File: src/rtl/id_pkg.sv
// Shared types for the decode-to-execute operand stage: register-zero constant,
// forwarding-select record and the ID/EX bundle layout for the default configuration.
package id_pkg;

  localparam int XLEN_DEF    = 32;
  localparam int REG_AW_DEF  = 5;
  localparam int CTRL_W_DEF  = 24;
  localparam int FWD_IDX_W   = 4;

  localparam logic [REG_AW_DEF-1:0] REG_X0 = '0;

  // Result of one operand's forwarding search: which source won and whether it is usable yet.
  typedef struct packed {
    logic [FWD_IDX_W-1:0] idx;
    logic                 hit;
    logic                 pending;
  } fwd_sel_t;

  typedef struct packed {
    logic [CTRL_W_DEF-1:0] ctrl;
    logic [XLEN_DEF-1:0]   rs1_data;
    logic [XLEN_DEF-1:0]   rs2_data;
    logic [REG_AW_DEF-1:0] rd_addr;
    logic [XLEN_DEF-1:0]   imm;
    logic [XLEN_DEF-1:0]   pc;
  } id_ex_bundle_t;

endpackage

File: src/rtl/id_operand_stage_if.sv
// Decode/forward/execute signal bundle of the operand stage; master drives decode side, slave is the stage.
interface id_operand_stage_if #(
  parameter int XLEN    = 32,
  parameter int REG_AW  = 5,
  parameter int NUM_FWD = 2,
  parameter int CTRL_W  = 24
);
  logic                      flush_i;
  logic                      dec_valid_i;
  logic                      dec_ready_o;
  logic [CTRL_W-1:0]         dec_ctrl_i;
  logic [REG_AW-1:0]         dec_rs1_addr_i;
  logic [REG_AW-1:0]         dec_rs2_addr_i;
  logic                      dec_rs1_used_i;
  logic                      dec_rs2_used_i;
  logic [REG_AW-1:0]         dec_rd_addr_i;
  logic [XLEN-1:0]           dec_imm_i;
  logic [XLEN-1:0]           dec_pc_i;
  logic [XLEN-1:0]           rf_rs1_data_i;
  logic [XLEN-1:0]           rf_rs2_data_i;
  logic [NUM_FWD-1:0]        fwd_valid_i;
  logic [NUM_FWD-1:0]        fwd_pending_i;
  logic [NUM_FWD*REG_AW-1:0] fwd_rd_addr_i;
  logic [NUM_FWD*XLEN-1:0]   fwd_data_i;
  logic                      ex_valid_o;
  logic                      ex_ready_i;
  logic [CTRL_W-1:0]         ex_ctrl_o;
  logic [XLEN-1:0]           ex_rs1_data_o;
  logic [XLEN-1:0]           ex_rs2_data_o;
  logic [REG_AW-1:0]         ex_rd_addr_o;
  logic [XLEN-1:0]           ex_imm_o;
  logic [XLEN-1:0]           ex_pc_o;
  logic                      hazard_stall_o;

  modport master (
    output flush_i, dec_valid_i, dec_ctrl_i, dec_rs1_addr_i, dec_rs2_addr_i,
           dec_rs1_used_i, dec_rs2_used_i, dec_rd_addr_i, dec_imm_i, dec_pc_i,
           rf_rs1_data_i, rf_rs2_data_i, fwd_valid_i, fwd_pending_i,
           fwd_rd_addr_i, fwd_data_i, ex_ready_i,
    input  dec_ready_o, ex_valid_o, ex_ctrl_o, ex_rs1_data_o, ex_rs2_data_o,
           ex_rd_addr_o, ex_imm_o, ex_pc_o, hazard_stall_o
  );

  modport slave (
    input  flush_i, dec_valid_i, dec_ctrl_i, dec_rs1_addr_i, dec_rs2_addr_i,
           dec_rs1_used_i, dec_rs2_used_i, dec_rd_addr_i, dec_imm_i, dec_pc_i,
           rf_rs1_data_i, rf_rs2_data_i, fwd_valid_i, fwd_pending_i,
           fwd_rd_addr_i, fwd_data_i, ex_ready_i,
    output dec_ready_o, ex_valid_o, ex_ctrl_o, ex_rs1_data_o, ex_rs2_data_o,
           ex_rd_addr_o, ex_imm_o, ex_pc_o, hazard_stall_o
  );
endinterface

File: src/rtl/id_fwd_mux.sv
// Priority forwarding for one source operand: lowest-index matching producer wins,
// register zero always reads as zero, hazard when the winner's result is still pending.
module id_fwd_mux
  import id_pkg::*;
#(
  parameter int XLEN    = 32,
  parameter int REG_AW  = 5,
  parameter int NUM_FWD = 2
) (
  input  logic [REG_AW-1:0]         rs_addr,
  input  logic                      rs_used,
  input  logic [XLEN-1:0]           rf_data,
  input  logic [NUM_FWD-1:0]        fwd_valid,
  input  logic [NUM_FWD-1:0]        fwd_pending,
  input  logic [NUM_FWD*REG_AW-1:0] fwd_rd_addr,
  input  logic [NUM_FWD*XLEN-1:0]   fwd_data,
  output logic [XLEN-1:0]           data,
  output logic                      hazard
);

  fwd_sel_t sel;

  // NOTE: every always_comb output gets a default first so no path leaves it unassigned (no latch).
  always_comb begin
    sel = '0;
    // Scan from oldest to youngest so the youngest match is the last one written.
    for (int k = NUM_FWD - 1; k >= 0; k--) begin
      if (rs_used && fwd_valid[k]
          && fwd_rd_addr[k*REG_AW +: REG_AW] != REG_AW'(REG_X0)
          && fwd_rd_addr[k*REG_AW +: REG_AW] == rs_addr) begin
        sel.idx     = FWD_IDX_W'(k);
        sel.hit     = 1'b1;
        sel.pending = fwd_pending[k];
      end
    end
  end

  always_comb begin
    data = rf_data;
    for (int k = 0; k < NUM_FWD; k++) begin
      if (sel.hit && sel.idx == FWD_IDX_W'(k)) data = fwd_data[k*XLEN +: XLEN];
    end
    if (rs_addr == REG_AW'(REG_X0)) data = '0;
  end

  assign hazard = sel.hit & sel.pending;

endmodule

File: src/rtl/id_operand_stage.sv
// ID/EX operand stage: resolves rs1/rs2 through the forwarding network, interlocks on pending
// producers and registers the bundle into a valid/ready pipeline register. Option: ID_STALL_CNT_EN.
module id_operand_stage
  import id_pkg::*;
#(
  parameter int XLEN    = 32,
  parameter int REG_AW  = 5,
  parameter int NUM_FWD = 2,
  parameter int CTRL_W  = 24
) (
  input  logic clk_i,
  input  logic rst_i,
  id_operand_stage_if.slave bus
`ifdef ID_STALL_CNT_EN
  ,
  output logic [31:0] stall_cnt_o
`endif
);

  typedef struct packed {
    logic [CTRL_W-1:0] ctrl;
    logic [XLEN-1:0]   rs1_data;
    logic [XLEN-1:0]   rs2_data;
    logic [REG_AW-1:0] rd_addr;
    logic [XLEN-1:0]   imm;
    logic [XLEN-1:0]   pc;
  } bundle_t;

  logic [XLEN-1:0] rs1_data;
  logic [XLEN-1:0] rs2_data;
  logic            rs1_hazard;
  logic            rs2_hazard;
  logic            hazard;
  logic            transfer;
  logic            ex_valid;
  bundle_t         ex_q;
  bundle_t         ex_d;

  id_fwd_mux #(.XLEN(XLEN), .REG_AW(REG_AW), .NUM_FWD(NUM_FWD)) u_fwd_rs1 (
    .rs_addr     (bus.dec_rs1_addr_i),
    .rs_used     (bus.dec_rs1_used_i),
    .rf_data     (bus.rf_rs1_data_i),
    .fwd_valid   (bus.fwd_valid_i),
    .fwd_pending (bus.fwd_pending_i),
    .fwd_rd_addr (bus.fwd_rd_addr_i),
    .fwd_data    (bus.fwd_data_i),
    .data        (rs1_data),
    .hazard      (rs1_hazard)
  );

  id_fwd_mux #(.XLEN(XLEN), .REG_AW(REG_AW), .NUM_FWD(NUM_FWD)) u_fwd_rs2 (
    .rs_addr     (bus.dec_rs2_addr_i),
    .rs_used     (bus.dec_rs2_used_i),
    .rf_data     (bus.rf_rs2_data_i),
    .fwd_valid   (bus.fwd_valid_i),
    .fwd_pending (bus.fwd_pending_i),
    .fwd_rd_addr (bus.fwd_rd_addr_i),
    .fwd_data    (bus.fwd_data_i),
    .data        (rs2_data),
    .hazard      (rs2_hazard)
  );

  assign hazard             = rs1_hazard | rs2_hazard;
  // Flush always drains the input, even while interlocked.
  assign bus.dec_ready_o    = bus.flush_i | (~hazard & (~ex_valid | bus.ex_ready_i));
  assign bus.hazard_stall_o = bus.dec_valid_i & hazard & ~bus.flush_i;
  assign transfer           = bus.dec_valid_i & bus.dec_ready_o & ~bus.flush_i;

  always_comb begin
    ex_d          = '0;
    ex_d.ctrl     = bus.dec_ctrl_i;
    ex_d.rs1_data = rs1_data;
    ex_d.rs2_data = rs2_data;
    ex_d.rd_addr  = bus.dec_rd_addr_i;
    ex_d.imm      = bus.dec_imm_i;
    ex_d.pc       = bus.dec_pc_i;
  end

  // NOTE: state uses non-blocking assignments; the payload is reset too because EX sees it directly.
  always_ff @(posedge clk_i) begin
    if (rst_i) begin
      ex_valid <= 1'b0;
      ex_q     <= '0;
    end else if (bus.flush_i) begin
      ex_valid <= 1'b0;
    end else if (transfer) begin
      ex_valid <= 1'b1;
      ex_q     <= ex_d;
    end else if (bus.ex_ready_i) begin
      ex_valid <= 1'b0;
    end
  end

  assign bus.ex_valid_o    = ex_valid;
  assign bus.ex_ctrl_o     = ex_q.ctrl;
  assign bus.ex_rs1_data_o = ex_q.rs1_data;
  assign bus.ex_rs2_data_o = ex_q.rs2_data;
  assign bus.ex_rd_addr_o  = ex_q.rd_addr;
  assign bus.ex_imm_o      = ex_q.imm;
  assign bus.ex_pc_o       = ex_q.pc;

`ifdef ID_STALL_CNT_EN
  logic [31:0] stall_cnt;

  always_ff @(posedge clk_i) begin
    if (rst_i) begin
      stall_cnt <= '0;
    end else if (bus.hazard_stall_o && stall_cnt != 32'hFFFF_FFFF) begin
      stall_cnt <= stall_cnt + 32'd1;
    end
  end

  assign stall_cnt_o = stall_cnt;
`endif

endmodule

File: src/flat_wrapper.sv
// flat-port wrapper written by rule: the top's interface ports become plain ports
module id_operand_stage_flat import id_pkg::*;
#(
  parameter int XLEN    = 32,
  parameter int REG_AW  = 5,
  parameter int NUM_FWD = 2,
  parameter int CTRL_W  = 24
)
  (clk_i, rst_i, bus_flush_i, bus_dec_valid_i, bus_dec_ctrl_i, bus_dec_rs1_addr_i, bus_dec_rs2_addr_i, bus_dec_rs1_used_i, bus_dec_rs2_used_i, bus_dec_rd_addr_i, bus_dec_imm_i, bus_dec_pc_i, bus_rf_rs1_data_i, bus_rf_rs2_data_i, bus_fwd_valid_i, bus_fwd_pending_i, bus_fwd_rd_addr_i, bus_fwd_data_i, bus_ex_ready_i, bus_dec_ready_o, bus_ex_valid_o, bus_ex_ctrl_o, bus_ex_rs1_data_o, bus_ex_rs2_data_o, bus_ex_rd_addr_o, bus_ex_imm_o, bus_ex_pc_o, bus_hazard_stall_o);
  id_operand_stage_if #(.XLEN(XLEN), .REG_AW(REG_AW), .NUM_FWD(NUM_FWD), .CTRL_W(CTRL_W)) bus_i ();
  input  logic clk_i;
  input  logic rst_i;
  input wire logic [$bits(bus_i.flush_i)-1:0] bus_flush_i;
  input wire logic [$bits(bus_i.dec_valid_i)-1:0] bus_dec_valid_i;
  input wire logic [$bits(bus_i.dec_ctrl_i)-1:0] bus_dec_ctrl_i;
  input wire logic [$bits(bus_i.dec_rs1_addr_i)-1:0] bus_dec_rs1_addr_i;
  input wire logic [$bits(bus_i.dec_rs2_addr_i)-1:0] bus_dec_rs2_addr_i;
  input wire logic [$bits(bus_i.dec_rs1_used_i)-1:0] bus_dec_rs1_used_i;
  input wire logic [$bits(bus_i.dec_rs2_used_i)-1:0] bus_dec_rs2_used_i;
  input wire logic [$bits(bus_i.dec_rd_addr_i)-1:0] bus_dec_rd_addr_i;
  input wire logic [$bits(bus_i.dec_imm_i)-1:0] bus_dec_imm_i;
  input wire logic [$bits(bus_i.dec_pc_i)-1:0] bus_dec_pc_i;
  input wire logic [$bits(bus_i.rf_rs1_data_i)-1:0] bus_rf_rs1_data_i;
  input wire logic [$bits(bus_i.rf_rs2_data_i)-1:0] bus_rf_rs2_data_i;
  input wire logic [$bits(bus_i.fwd_valid_i)-1:0] bus_fwd_valid_i;
  input wire logic [$bits(bus_i.fwd_pending_i)-1:0] bus_fwd_pending_i;
  input wire logic [$bits(bus_i.fwd_rd_addr_i)-1:0] bus_fwd_rd_addr_i;
  input wire logic [$bits(bus_i.fwd_data_i)-1:0] bus_fwd_data_i;
  input wire logic [$bits(bus_i.ex_ready_i)-1:0] bus_ex_ready_i;
  output wire logic [$bits(bus_i.dec_ready_o)-1:0] bus_dec_ready_o;
  output wire logic [$bits(bus_i.ex_valid_o)-1:0] bus_ex_valid_o;
  output wire logic [$bits(bus_i.ex_ctrl_o)-1:0] bus_ex_ctrl_o;
  output wire logic [$bits(bus_i.ex_rs1_data_o)-1:0] bus_ex_rs1_data_o;
  output wire logic [$bits(bus_i.ex_rs2_data_o)-1:0] bus_ex_rs2_data_o;
  output wire logic [$bits(bus_i.ex_rd_addr_o)-1:0] bus_ex_rd_addr_o;
  output wire logic [$bits(bus_i.ex_imm_o)-1:0] bus_ex_imm_o;
  output wire logic [$bits(bus_i.ex_pc_o)-1:0] bus_ex_pc_o;
  output wire logic [$bits(bus_i.hazard_stall_o)-1:0] bus_hazard_stall_o;
  assign bus_i.flush_i = bus_flush_i;
  assign bus_i.dec_valid_i = bus_dec_valid_i;
  assign bus_i.dec_ctrl_i = bus_dec_ctrl_i;
  assign bus_i.dec_rs1_addr_i = bus_dec_rs1_addr_i;
  assign bus_i.dec_rs2_addr_i = bus_dec_rs2_addr_i;
  assign bus_i.dec_rs1_used_i = bus_dec_rs1_used_i;
  assign bus_i.dec_rs2_used_i = bus_dec_rs2_used_i;
  assign bus_i.dec_rd_addr_i = bus_dec_rd_addr_i;
  assign bus_i.dec_imm_i = bus_dec_imm_i;
  assign bus_i.dec_pc_i = bus_dec_pc_i;
  assign bus_i.rf_rs1_data_i = bus_rf_rs1_data_i;
  assign bus_i.rf_rs2_data_i = bus_rf_rs2_data_i;
  assign bus_i.fwd_valid_i = bus_fwd_valid_i;
  assign bus_i.fwd_pending_i = bus_fwd_pending_i;
  assign bus_i.fwd_rd_addr_i = bus_fwd_rd_addr_i;
  assign bus_i.fwd_data_i = bus_fwd_data_i;
  assign bus_i.ex_ready_i = bus_ex_ready_i;
  assign bus_dec_ready_o = bus_i.dec_ready_o;
  assign bus_ex_valid_o = bus_i.ex_valid_o;
  assign bus_ex_ctrl_o = bus_i.ex_ctrl_o;
  assign bus_ex_rs1_data_o = bus_i.ex_rs1_data_o;
  assign bus_ex_rs2_data_o = bus_i.ex_rs2_data_o;
  assign bus_ex_rd_addr_o = bus_i.ex_rd_addr_o;
  assign bus_ex_imm_o = bus_i.ex_imm_o;
  assign bus_ex_pc_o = bus_i.ex_pc_o;
  assign bus_hazard_stall_o = bus_i.hazard_stall_o;
  id_operand_stage #(.XLEN(XLEN), .REG_AW(REG_AW), .NUM_FWD(NUM_FWD), .CTRL_W(CTRL_W)) u_core (.clk_i(clk_i), .rst_i(rst_i), .bus(bus_i));
endmodule
File: config.mk
export PLATFORM = asap7
export DESIGN_NAME = id_operand_stage_flat
export DESIGN_NICKNAME = d
export VERILOG_FILES = /design/src/rtl/id_pkg.sv /design/src/rtl/id_operand_stage_if.sv /design/src/rtl/id_fwd_mux.sv /design/src/rtl/id_operand_stage.sv /design/src/flat_wrapper.sv
export SDC_FILE = /design/constraint.sdc
export NUM_CORES = 1
export LEC_CHECK = 0
export BUFFER_PORTS_ARGS = -buffer_cell BUFx2_ASAP7_75t_R
export CAP_MARGIN = 20
export CORE_UTILIZATION = 40
export CORNER = BC
export DETAILED_ROUTE_END_ITERATION = 10
export PLACE_DENSITY = 0.72
export SLEW_MARGIN = 10
export SYNTH_ARGS = -nofsm -noshare
export SYNTH_HDL_FRONTEND = slang
export SYNTH_SLANG_ARGS = --single-unit
File: constraint.sdc
# times in ps, capacitances in fF
create_clock -name clk_i -period 256 [get_ports clk_i]
set_input_delay 0 -clock clk_i [delete_from_list [all_inputs] [get_ports clk_i]]
set_output_delay 0 -clock clk_i [all_outputs]
set_load 1 [all_outputs]
# == Word-level counts from Yosys, hierarchy flattened ==
# Index checks and enable logic that the tools add are counted.
# totals
in_bits,252
regBits,158
# op_classes
eq_ne,6
mux,12
bitwise,13
reduce_logical,25
# ops
cell,n
32-bit two-way mux,6
5-bit == test,4
1-bit logical AND,16
6-bit two-way mux,2
5-bit logical NOT,2
5-bit nonzero test,2
4-bit by 1-bit == test with 1-bit output (second input constant),2
4-bit logical NOT,2
1-bit bitwise AND,7
3-bit two-way mux,2
1-bit inverter,3
1-bit bitwise OR,3
1-bit two-way mux,2
2-bit AND reduction,1
2-bit nonzero test,1
2-bit OR reduction,1

# == Longest topological paths before layout ==
# Gate-level depths: netlist of the first run.
# logic_depth
depth_word,13
mapped_depth,9

# == Cells and area by module ==
# Synthesis of the first run repeated with hierarchy kept, for this count alone.
# hier_totals
hier_cells,1048
hier_area_um2,133.626
# modules_own_cells
mod,cells_each,instances,seq_area_each_um2,area_per_inst_um2
id_operand_stage,693,1,46.073,90.965
id_fwd_mux (u_core.u_fwd_rs1),184,1,0.000,25.938
id_fwd_mux (u_core.u_fwd_rs2),171,1,0.000,16.723

# == Least setup slack after synthesis of the first run ==
# OpenSTA, ideal clock, no wires.
# synth_timing
kind,input port to flip-flop
from,in bus_fwd_rd_addr_i[7]
to,reg u_core.ex_q (netlist bit u_core.bus.ex_rs2_data_o[12])
arrival_ps,198.6
n_path_buf,2
slack_ps,42.4
path_stages,9
required_time_ps,241.0
cell_sequence,XNOR2x2 -> AND4x1 -> AND5x2 -> AO32x1 -> AO211x2 -> BUFx4f -> BUFx3 -> AND3x1 -> AO21x2
# synth_via
elab_chain_cells,13
# synth_rtl
item,line,source
start: declaration,flat_wrapper.sv:27,input wire logic [$bits(bus_i.fwd_rd_addr_i)-1:0] bus_fwd_rd_addr_i;
5-bit nonzero test,id_fwd_mux.sv:29,&& fwd_rd_addr[k*REG_AW +: REG_AW] != REG_AW'(REG_X0)
1-bit logical AND,id_fwd_mux.sv:29,
1-bit logical AND,id_fwd_mux.sv:30,&& fwd_rd_addr[k*REG_AW +: REG_AW] == rs_addr) begin
3-bit two-way mux,id_fwd_mux.sv:28,if (rs_used && fwd_valid[k]
6-bit two-way mux,id_fwd_mux.sv:28,
1-bit bitwise AND,id_fwd_mux.sv:46,assign hazard = sel.hit & sel.pending;
1-bit bitwise OR,id_operand_stage.sv:63,assign hazard = rs1_hazard | rs2_hazard;
1-bit inverter,id_operand_stage.sv:65,assign bus.dec_ready_o = bus.flush_i | (~hazard & (~ex_valid | bus.ex_ready_i));
1-bit bitwise AND,id_operand_stage.sv:65,
1-bit bitwise OR,id_operand_stage.sv:65,
1-bit bitwise AND (2 in a row),id_operand_stage.sv:67,assign transfer = bus.dec_valid_i & bus.dec_ready_o & ~bus.flush_i;
2-bit AND reduction (no line),-,
end signal: assignment,id_operand_stage.sv:83,ex_q <= '0;
end signal: assignment,id_operand_stage.sv:88,ex_q <= ex_d;
end: declaration,id_operand_stage.sv:36,bundle_t ex_q;
# Parallel ways exist; a longest one is shown, timed or not.
# A chain may end at the register's enable or synchronous reset.

# == Worst setup path in the final report of the first run ==
# layout_timing
from,reg u_core.ex_valid (netlist: u_core.bus.ex_valid_o)
to,reg u_core.ex_q (netlist bit u_core.bus.ex_imm_o[2])
# layout_via
elab_chain_cells,7
# layout_rtl
item,line,source
start: declaration,id_operand_stage.sv:35,logic ex_valid;
start signal: assignment,id_operand_stage.sv:82,ex_valid <= 1'b0;
start signal: assignment,id_operand_stage.sv:85,ex_valid <= 1'b0;
start signal: assignment,id_operand_stage.sv:87,ex_valid <= 1'b1;
1-bit inverter,id_operand_stage.sv:65,
1-bit bitwise OR,id_operand_stage.sv:65,
1-bit bitwise AND,id_operand_stage.sv:65,
1-bit bitwise OR,id_operand_stage.sv:65,
1-bit bitwise AND (2 in a row),id_operand_stage.sv:67,
2-bit AND reduction (no line),-,
# Every way passes these cells.

==> summary.txt, run 1 <==
Global routing
  – Gr usage total: 0.133
  – First-pass GRT wire length: 6190 um
  – Vias in the first global route: 11.7k
  – GRT Residual Overflow: 0
  – Largest net degree at the start of global routing: 60

Placement
  – Detailed Place HPWL: 2810 um
  – Placer congestion estimate: 0.586
  – Post-place setup slack: 7.73 ps
  – Port bufs: 411

Critical path
  – CP Cell Sequence: OR2x2, INVx1, OR3x1, AO211x2, BUFx3, OR2x2, BUFx2, OA211x2, BUFx2
  – Crit. End Element: flop
  – Setup CP Type: flop to flop
  – Worst path required time: 315 ps
  – Critical Path AT: 301 ps
  – Crit Path Max Fanout: 28
  – Largest stage delay on the critical path: 39 ps
  – Crit start category: flop
  – Slowest stage cell, crit path: DFFHQNx1

Yosys
  – Yosys warnings: 1
  – Number of synthesized register bits: 158
  – Compound-Gate Fraction of Synth Area: 0.310
  – Xor and xnor fraction of the mapped netlist area: 0.0255
  – Post-synthesis simple-gate area fraction: 0.161
  – Post-Syn Nets: 1249
  – Cell area after synthesis: 120 um2
  – Sequential share of the synthesized area: 0.385
  – Largest family of logic cells by synthesized area: compound AO/OA/AOI/OAI gates
  – Syn avg cell area: 0.120 um2
  – Post-synthesis adder-cell area fraction: 0
  – Cell count after synthesis: 997
  – Yosys cell types: 24

Hold path
  – HP Class: input port to flop

Timing
  – Min Tclk post-route: 242 ps
  – Final Hold Viols: 0
  – Slew Limit Headroom: 0.621
  – Clock skew: 4.01 ps
  – FMAX: 4140 MHz
  – Slew @ Worst Pin: 121 ps
  – Setup_tns: 0 ps
  – Final setup fails: 0
  – Max Slew Vio Count: 0
  – Setup ws final: 14.3 ps
  – RSZ-0062 raised after global routing: no
  – Period utilization: 0.944

Routing
  – Wl on M2: 1440 um
  – Iter 0 DRT Violations: 352
  – Vias post-DR: 14.0k
  – Vias per Instance: 6.81
  – M3 WL: 2230 um
  – Final ANT Viol Nets: 0
  – Drt total wl: 4670 um
  – Avg WL per Cell: 2.27 um
  – DRC viols: 0
  – M4 Wirelength: 771 um
  – DR pass1 iterations: 4

Power
  – Pwr Density: 14400 nW/um2
  – VDD IR-drop max: 0.00621 V
  – Leakage power: 135 nW

CTS
  – Reg clk slew, reported paths: 16 ps
  – Clock tree sinks: 158
  – CTS H-Tree Depth: 4
  – Post-CTS Resized: 0
  – CTS Buf Count: 17
  – Root Buffer Master: BUFx4
  – Worst-Skew Late Latency: 63 ps
  – CTS tree: built
  – Maximum root-to-sink buffer count: 2

Finish
  – Core Util, Final: 0.670
  – Final #Nets: 2168
  – Layout area overhead: 64.1%
  – Leading cell type in the layout, fill and taps excluded: BUFx2
  – Commonest cells after routing, fill and taps aside: 955 x BUFx2, 162 x INVx1, 158 x DFFHQNx1
  – Share of cells above drive strength 1: 0.724
  – Diode count: 0
  – # fillers: 1275

Die
  – Core Region: 293 um2
  – Die ar.: 372 um2
  – Die height: 19.3 um
  – Die Wd: 19.3 um
  – Ports: 412
  – Initial Util: 0.408
  – Number of core rows: 63

Outcome
  – Outcome: complete, no violations

Flow run
  – Max-cap violations: 0
synthesized netlist by cell type:
cell type,number,area (um2)
AND5x2,1,0.292
AO32x1,1,0.117
BUFx3,14,1.22
INVx1,163,7.13
XNOR2x2,19,3.05
BUFx6f,9,1.31
AND4x1,8,0.816
AND3x1,83,7.26
AND2x2,20,1.75
BUFx2,56,4.08
BUFx4f,4,0.467
NAND2x1,5,0.437
AO21x2,55,5.61
OR5x1,2,0.233
OR4x1,2,0.204
OAI21x1,2,0.233
DFFHQNx1,158,46.1
AO211x2,1,0.233
AOI211x1,1,0.175
OA21x2,68,6.94
OR2x2,93,8.14
OA211x2,124,14.5
OR3x1,1,0.0875
AO21x1,107,9.36
report_power, final:
group,switching [mW],internal [mW]
Combinational,0.273,0.427
Clock,0.428,0.668
Sequential,0.0183,1.01
through the flow:
stage | instances | cell area [um2] | hold WS (ps) | total power, mW
2_1_floorplan | 997 | 120 | 7.73 | 1.37
3_3_place_gp | 1480 | 150 | 23.2 | 1.55
3_5_place_dp | 1480 | 150 | 24.0 | 1.56
4_1_cts | 1816 | 179 | -28.0 | 2.72
5_1_grt | 2055 | 196 | -0.384 | 2.88
6_report | 2055 | 196 | 1.68 | 2.82
path summary, 6_finish.rpt:
| check | start | cells past startpoint | to | slack [ps] |
|---|---|---|---|---|
| worst max-delay path | u_core.bus.ex_valid_o | 9 | u_core.bus.ex_imm_o[2] | 14 |
| worst min-delay path | rst_i | 5 | u_core.bus.ex_rs1_data_o[6] | 2 |
| worst max register to register | u_core.bus.ex_valid_o | 9 | u_core.bus.ex_imm_o[2] | 14 |
| worst min register to register | u_core.bus.ex_imm_o[16] | 2 | u_core.bus.ex_imm_o[16] | 52 |
kinds of logic (layout without fill, tap and decap cells):
| kind of cell | count (synthesis) | count (layout) |
|---|---|---|
| AO/OA/AOI/OAI | 359 | 359 |
| buffers and inverters | 246 | 1178 |
| AND/OR/NAND/NOR | 215 | 215 |
| flip-flops | 158 | 158 |
| XOR/XNOR | 19 | 19 |
cell type report:
type / instances / area (um2) / area share
clock buffer: 25 / 5.77 / 0.0294
clock inverter: 7 / 1.46 / 0.00742
inverter: 163 / 7.14 / 0.0364
multi-input combinational: 593 / 59.4 / 0.302
sequential: 158 / 46.1 / 0.235
tap: 126 / 3.67 / 0.0187
timing repair buffer: 983 / 72.9 / 0.371
worst max-delay path, delay by kind of cell, from the launching register on:
family / cells / cell delay [ps]
buffers and inverters: 4 / 68
AND/OR/NAND/NOR: 3 / 72
flip-flops: 1 / 39
AO/OA/AOI/OAI: 2 / 53
flip-flops by register name, summed over array words and instances (netlist names):
signal	cells
u_core.bus.ex_imm_o	32
u_core.bus.ex_pc_o	32
u_core.bus.ex_rs1_data_o	32
u_core.bus.ex_rs2_data_o	32
u_core.bus.ex_ctrl_o	24
u_core.bus.ex_rd_addr_o	5
u_core.bus.ex_valid_o	1
layer usage:
metal / up-vias / track usage / part of all wire
M7: - / 0 / 0
M6: 0 / 0 / 0
M5: 0 / 0.0394 / 0.049
M4: 250 / 0.0717 / 0.17
M3: 1398 / 0.260 / 0.48
M2: 7144 / 0.280 / 0.31
M1: 5194 / - / -
repair_timing:
| action | CTS | global route |
|---|---|---|
| setup buffers | 0 | 0 |
| hold buffers | 304 | 239 |
| hold endpoints to repair | 158 | 68 |
| setup endpoints to repair | 0 | 0 |
Power figures use the tool's default switching activity.
==> inputs of run 2 (changes only) <==
Settings changed: PLACE_DENSITY 0.72 to 0.75, SETUP_SLACK_MARGIN set to 50.0, SLEW_MARGIN 10 to 20.
Clock period 256 ps to 195 ps, I/O delays scaled along.
==> run 2 against run 1 <==
Against the previous run: the flow now finishes with violations (setup timing); final cell count increased by 3.6%; flip-flop and latch count is the same; first-iteration DRC count grew 25%; via count rose by 7.3%; sequential power rose by 31%; fmax up 17%; power increased by 32%; worst setup slack worse by 26 ps; hold slack better by 0.055 ps; critical path type unchanged; critical endpoint is now u_core.bus.ex_pc_o[24].
==> summary.txt, run 2 (same netlist as run 1, synthesis figures left out) <==
Die
  – Ports: 412 (unchanged)
  – Initial Util: 0.408 (unchanged)
  – Core Region: 293 um2 (unchanged)
  – Number of core rows: 63 (unchanged)
  – Die ar.: 372 um2 (unchanged)
  – Die Wd: 19.3 um (unchanged)
  – Die height: 19.3 um (unchanged)

Routing
  – Drt total wl: 5330 um (+14%)
  – DRC viols: 0 (unchanged)
  – Final ANT Viol Nets: 0 (unchanged)
  – Iter 0 DRT Violations: 440 (+25%)
  – Avg WL per Cell: 2.50 um (+10%)
  – DR pass1 iterations: 4 (unchanged)
  – Vias per Instance: 7.05 (+3.5%)
  – Vias post-DR: 15.0k (+7.3%)

Outcome
  – Failing checks: setup timing
  – Outcome: complete, but fails checks

Placement
  – Detailed Place HPWL: 2920 um (+4.0%)
  – Port bufs: 411 (unchanged)
  – Cell total after placement: 1519 (+2.6%)
  – Dpl cell area: 153 um2 (+2.5%)
  – Placer congestion estimate: 0.587 (about the same)
  – Post-place setup slack: -44.4 ps (-52.1 ps)

CTS
  – Root Buffer Master: BUFx4
  – CTS Buf Count: 17 (unchanged)
  – CTS tree: built
  – Reg clk slew, reported paths: 13 ps (-3 ps)
  – Maximum root-to-sink buffer count: 2 (unchanged)
  – CTS H-Tree Depth: 4 (unchanged)
  – Worst-Skew Late Latency: 63 ps (about the same)
  – Clock tree sinks: 158 (unchanged)

Finish
  – Share of cells above drive strength 1: 0.735 (+0.0112)
  – # fillers: 1072 (-16%)
  – Design Area, Final: 206 um2 (+4.6%)
  – Reg area: 46.1 um2 (unchanged)
  – Layout area overhead: 71.7%
  – Non-filler cells, final: 2129 (+3.6%)
  – Diode count: 0 (unchanged)
  – Multi-input logic area: 59.4 um2 (about the same)
  – Core Util, Final: 0.701 (+0.0310)
  – Final #Nets: 2242 (+3.4%)
  – Commonest cells after routing, fill and taps aside: 962 x BUFx2, 161 x INVx1, 158 x DFFHQNx1
  – Leading cell type in the layout, fill and taps excluded: BUFx2

Global routing
  – First-pass GRT wire length: 6520 um (+5.2%)
  – Vias in the first global route: 12.2k (+4.7%)
  – Largest net degree at the start of global routing: 93 (+55%)
  – Gr usage total: 0.140 (+0.00720)
  – GRT Residual Overflow: 0 (unchanged)

Critical path
  – Slowest stage cell, crit path: DFFHQNx1
  – Worst r2r src: u_core.bus.ex_valid_o
  – Setup CP Type: flop to flop
  – Critical Path AT: 266 ps (-35 ps)
  – Largest stage delay on the critical path: 40 ps (about the same)
  – Crit. End Element: flop
  – Most used cell, CP: OR2x2
  – Crit Path Max Fanout: 15 (-46%)
  – CP Cell Sequence: OR2x2, INVx2, OR3x1, AO211x2, BUFx6f, BUFx12f, OR2x2, OA211x2
  – Crit start category: flop
  – Worst path required time: 254 ps (-61 ps)
  – Reg2reg path depth: 8 (-1)
  – Worst R2R Setup Slack: -11 ps (-26 ps)
  – Worst r2r dst: u_core.bus.ex_pc_o[24]

Hold path
  – Hold depth: 6 (+1)
  – Hold_sp: bus_dec_imm_i[9]
  – HP Class: input port to flop
  – Worst Hold End: u_core.bus.ex_imm_o[9]

Timing
  – RSZ-0062 raised after global routing: yes
  – Setup_tns: -681 ps (-681 ps)
  – Clock skew: 3.26 ps (-0.748 ps)
  – Hold slack: 1.74 ps (+0.0551 ps)
  – FMAX: 4850 MHz (+17%)
  – Period utilization: 1.06 (+0.114)
  – Slew @ Worst Pin: 216 ps (+95.1 ps)
  – Setup ws final: -11.4 ps (-25.6 ps)
  – Min Tclk post-route: 206 ps (-35.4 ps)
  – Final Hold Viols: 0 (unchanged)
  – Max Slew Vio Count: 0 (unchanged)
  – Final setup fails: 139 (+139)
  – Slew Limit Headroom: 0.324 (-0.297)

Power
  – Leakage power: 141 nW (+4.5%)
  – Pwr Density: 18100 nW/um2 (+26%)
  – Total Power: 3.72 mW (+32%)
  – VDD IR-drop max: 0.00887 V (+43%)

Flow run
  – Max-cap violations: 0 (unchanged)
## run 2: cell types whose count changed in the layout (fill, tap and decap cells not counted), sizes merged
cell,before,now
BUF,1008,1080
CKINVDC,3,2
INV,167,170
## run 2: worst max path at each step
| stage | start | endpoint | slack, ps | cells after the start |
|---|---|---|---|---|
| final | u_core.bus.ex_valid_o | u_core.bus.ex_pc_o[24] | -11 | 8 |
| after global routing | u_core.bus.ex_valid_o | u_core.bus.ex_pc_o[24] | -14 | 8 |
| after CTS | u_core.bus.ex_valid_o | u_core.bus.ex_rs2_data_o[28] | -6 | 9 |
| after detailed placement | bus_fwd_rd_addr_i[7] | u_core.bus.ex_ctrl_o[18] | -44 | 10 |
| after global placement | bus_fwd_rd_addr_i[7] | u_core.bus.ex_ctrl_o[12] | -42 | 10 |
| after floorplan | bus_fwd_rd_addr_i[7] | u_core.bus.ex_imm_o[0] | -18 | 9 |
## run 2: critical path: cells and delay by family (launching register included)
family	cells	cell delay [ps]
AO/OA/AOI/OAI	2	51
flip-flops	1	40
AND/OR/NAND/NOR	3	61
buffers and inverters	3	42
## run 2: report_power, final
part	switching [mW]	internal (mW)
clock network	0.563	0.786
registers	0.0254	1.33
logic	0.394	0.624
total	0.983	2.74
## run 2: layout make-up
| type | instances | share of cell area |
|---|---|---|
| Inverter | 163 | 0.0348 |
| Timing Repair Buffer | 1057 | 0.402 |
| Multi-Input combinational cell | 593 | 0.289 |
| Tap cell | 126 | 0.0179 |
| Clock buffer | 23 | 0.0250 |
| Clock inverter | 9 | 0.00688 |
| Sequential cell | 158 | 0.224 |
## run 2: metal layers
layer	track usage	vias up	wire length (um)
M7	0	-	4
M5	0.0422	10	298
M6	0	4	2
M1	-	5342	-
M3	0.288	1776	2630
M4	0.0736	330	902
M2	0.279	7538	1490
## run 2: repair_timing
action,in CTS,in global routing
setup buffers,4,2
hold buffers,313,250
endpoints found under the hold margin,158,157
endpoints found under the setup margin,159,159
gates cloned,7,2
resized for setup,59,10
pin swaps,29,6
==> inputs of run 3 (changes only) <==
Settings changed: CORE_UTILIZATION 40 to 45, PLACE_DENSITY 0.75 to 0.79.
==> run 3 against run 2 <==
Against the previous run: the run still ends with setup timing unresolved; clock skew rose by 1.2 ps; first-iteration DRC count fell by 23%; power fell by 5.4%; die area fell by 10%; final cell count fell by 1.7%; combinational power barely moved; flip-flop and latch count did not move; register-to-register slack got worse by 31 ps; fmax fell by 13%; routed wire length rose by 1.7%; via count rose by 0.16%; hold slack got worse by 0.13 ps; largest power group unchanged.
==> summary.txt, run 3 (same netlist as run 1, synthesis figures left out) <==
Critical path
  – Reg2reg path depth: 8 (unchanged)
  – Worst r2r src: u_core.bus.ex_valid_o
  – Worst R2R Setup Slack: -42 ps (-31 ps)
  – Critical Path AT: 296 ps (+30 ps)
  – Crit Path Max Fanout: 54 (+39)
  – Crit. End Element: flop
  – Setup CP Type: flop to flop
  – Worst r2r dst: u_core.bus.ex_imm_o[29]
  – Worst path required time: 254 ps (about the same)
  – Crit start category: flop

Routing
  – Vias post-DR: 15.0k (+0.16%)
  – Final ANT Viol Nets: 0 (unchanged)
  – DR pass1 iterations: 4 (unchanged)
  – Iter 0 DRT Violations: 340 (-23%)
  – Vias per Instance: 7.18 (+1.9%)
  – Avg WL per Cell: 2.59 um (+3.4%)
  – DRC viols: 0 (unchanged)
  – Drt total wl: 5420 um (+1.7%)

Finish
  – Commonest cells after routing, fill and taps aside: 934 x BUFx2, 161 x INVx1, 158 x DFFHQNx1
  – Diode count: 0 (unchanged)
  – # fillers: 956 (-11%)
  – Share of cells above drive strength 1: 0.731 (-0.00402)
  – Non-filler cells, final: 2093 (-1.7%)
  – Final #Nets: 2212 (-1.3%)
  – Leading cell type in the layout, fill and taps excluded: BUFx2
  – Layout area overhead: 70.1%

Power
  – Leakage power: 140 nW (-0.76%)
  – VDD IR-drop max: 0.00983 V (+11%)
  – Sw power: 1.02 mW (+3.3%)
  – Internal Pwr Total: 2.50 mW (-8.6%)
  – Pwr Density: 17300 nW/um2 (-4.6%)
  – Gate power share: 0.292 (+0.018)
  – Sw Ratio: 0.289 (+0.0244)
  – Sequential power share: 0.384 (+0.021)
  – Clk network pwr share: 0.324 (-0.039)

CTS
  – CTS H-Tree Depth: 4 (unchanged)
  – Maximum root-to-sink buffer count: 2 (unchanged)
  – CTS Buf Count: 17 (unchanged)
  – Root Buffer Master: BUFx4
  – Clock tree sinks: 158 (unchanged)
  – CTS tree: built
  – Reg clk slew, reported paths: 14 ps (about the same)
  – Worst-Skew Late Latency: 62 ps (about the same)

Global routing
  – GRT Residual Overflow: 0 (unchanged)
  – Gr usage total: 0.150 (+0.0102)
  – First-pass GRT wire length: 6460 um (-0.84%)
  – Vias in the first global route: 12.2k (-0.45%)
  – Largest net degree at the start of global routing: 91 (-2.2%)

Placement
  – Cell total after placement: 1500 (-1.3%)
  – Detailed Place HPWL: 2780 um (-4.6%)
  – Port bufs: 411 (unchanged)
  – Placer congestion estimate: 0.577 (-1.7%)

Timing
  – Max Slew Vio Count: 0 (unchanged)
  – Setup_tns: -3007 ps (-2326 ps)
  – Setup ws final: -42.4 ps (-31.1 ps)
  – FMAX: 4210 MHz (-13%)
  – Slew Limit Headroom: 0.549 (+0.225)
  – Final setup fails: 156 (+12%)
  – RSZ-0062 raised after global routing: yes
  – Min Tclk post-route: 237 ps (+31.1 ps)
  – Slew @ Worst Pin: 144 ps (-72.1 ps)
  – Clock skew: 4.51 ps (+1.25 ps)
  – Period utilization: 1.22 (+0.159)
  – Final Hold Viols: 0 (unchanged)

Flow run
  – Max-cap violations: 0 (unchanged)

Hold path
  – HP Class: input port to flop
  – Worst Hold End: u_core.bus.ex_rs1_data_o[11]
  – Hold_sp: bus_rf_rs1_data_i[11]
  – Hold depth: 5 (-1)

Die
  – Initial Util: 0.455 (+0.0461)
  – Die ar.: 335 um2 (-10%)
  – Ports: 412 (unchanged)
  – Number of core rows: 60 (-4.8%)
  – Core Region: 263 um2 (-10%)
  – Die height: 18.3 um (-5.1%)
  – Die Wd: 18.3 um (-5.1%)

Outcome
  – Outcome: complete, but fails checks
  – Failing checks: setup timing
## run 3: timing repair
action                                 4_1_cts  5_1_grt
setup endpoints to repair                  159      159
gates resized for setup                     52       35
endpoints found under the hold margin      158      154
gates cloned                                11        8
hold buffers                               311      222
setup buffers                                5        4
pin swaps                                   18       30
## run 3: layer usage
metal | share of wire | track usage | wire, um | vias up
M1 | - | - | - | 5282
M2 | 0.29 | 0.312 | 1540 | 7630
M3 | 0.51 | 0.308 | 2750 | 1799
M4 | 0.15 | 0.0712 | 831 | 313
M5 | 0.053 | 0.0406 | 285 | 0
M6 | 0 | 0 | 0 | 0
M7 | 0 | 0 | 0 | -
## run 3: worst max-delay path by stage
stage | from | endpoint | slack (ps) | cells past startpoint
floorplan | bus_fwd_rd_addr_i[7] | u_core.bus.ex_imm_o[0] | -18 | 9
finish | u_core.bus.ex_valid_o | u_core.bus.ex_imm_o[29] | -42 | 8
global route | u_core.bus.ex_valid_o | u_core.bus.ex_pc_o[16] | -32 | 8
global placement | bus_fwd_rd_addr_i[7] | u_core.bus.ex_imm_o[14] | -43 | 10
detailed placement | bus_fwd_rd_addr_i[7] | u_core.bus.ex_imm_o[16] | -47 | 10
CTS | u_core.bus.ex_valid_o | u_core.bus.ex_pc_o[2] | -9 | 7
## run 3: cell type report
cell class,instances,area [um2],area share
clock inverter,14,2.49,0.0122
clock buffer,18,3.44,0.0169
inverter,163,7.16,0.0352
sequential,158,46.1,0.226
tap,120,3.50,0.0172
multi-input combinational,593,59.4,0.292
timing repair buffer,1027,81.5,0.400
## run 3: worst max-delay path: stages (launching register included)
cell      delay, ps
DFFHQNx1         40
OR2x2            19
INVx2             6
OR3x1            27
AO211x2          24
BUFx6f           16
BUFx24           19
OR2x2            30
OA211x2          25
## run 3: power groups by stage
stage | clock network [mW] | logic (mW) | registers (mW)
2_1_floorplan | 0 | 0.414 | 1.38
3_3_place_gp | 0 | 0.673 | 1.38
3_5_place_dp | 0 | 0.676 | 1.39
4_1_cts | 1.13 | 0.849 | 1.35
5_1_grt | 1.17 | 1.05 | 1.35
6_report | 1.14 | 1.03 | 1.35
## run 3: metrics by stage
stage	power [mW]	setup WS, ps	util	cell area [um2]	hold slack, ps
final	3.52	-42.4	0.773	204	1.61
after global routing	3.57	-31.7	0.773	204	-0.441
after CTS	3.33	-8.90	0.700	184	-28.8
after detailed placement	2.06	-47.5	0.578	152	22.0
after global placement	2.06	-43.1	0.578	152	21.7
after floorplan	1.80	-17.7	-	120	7.73
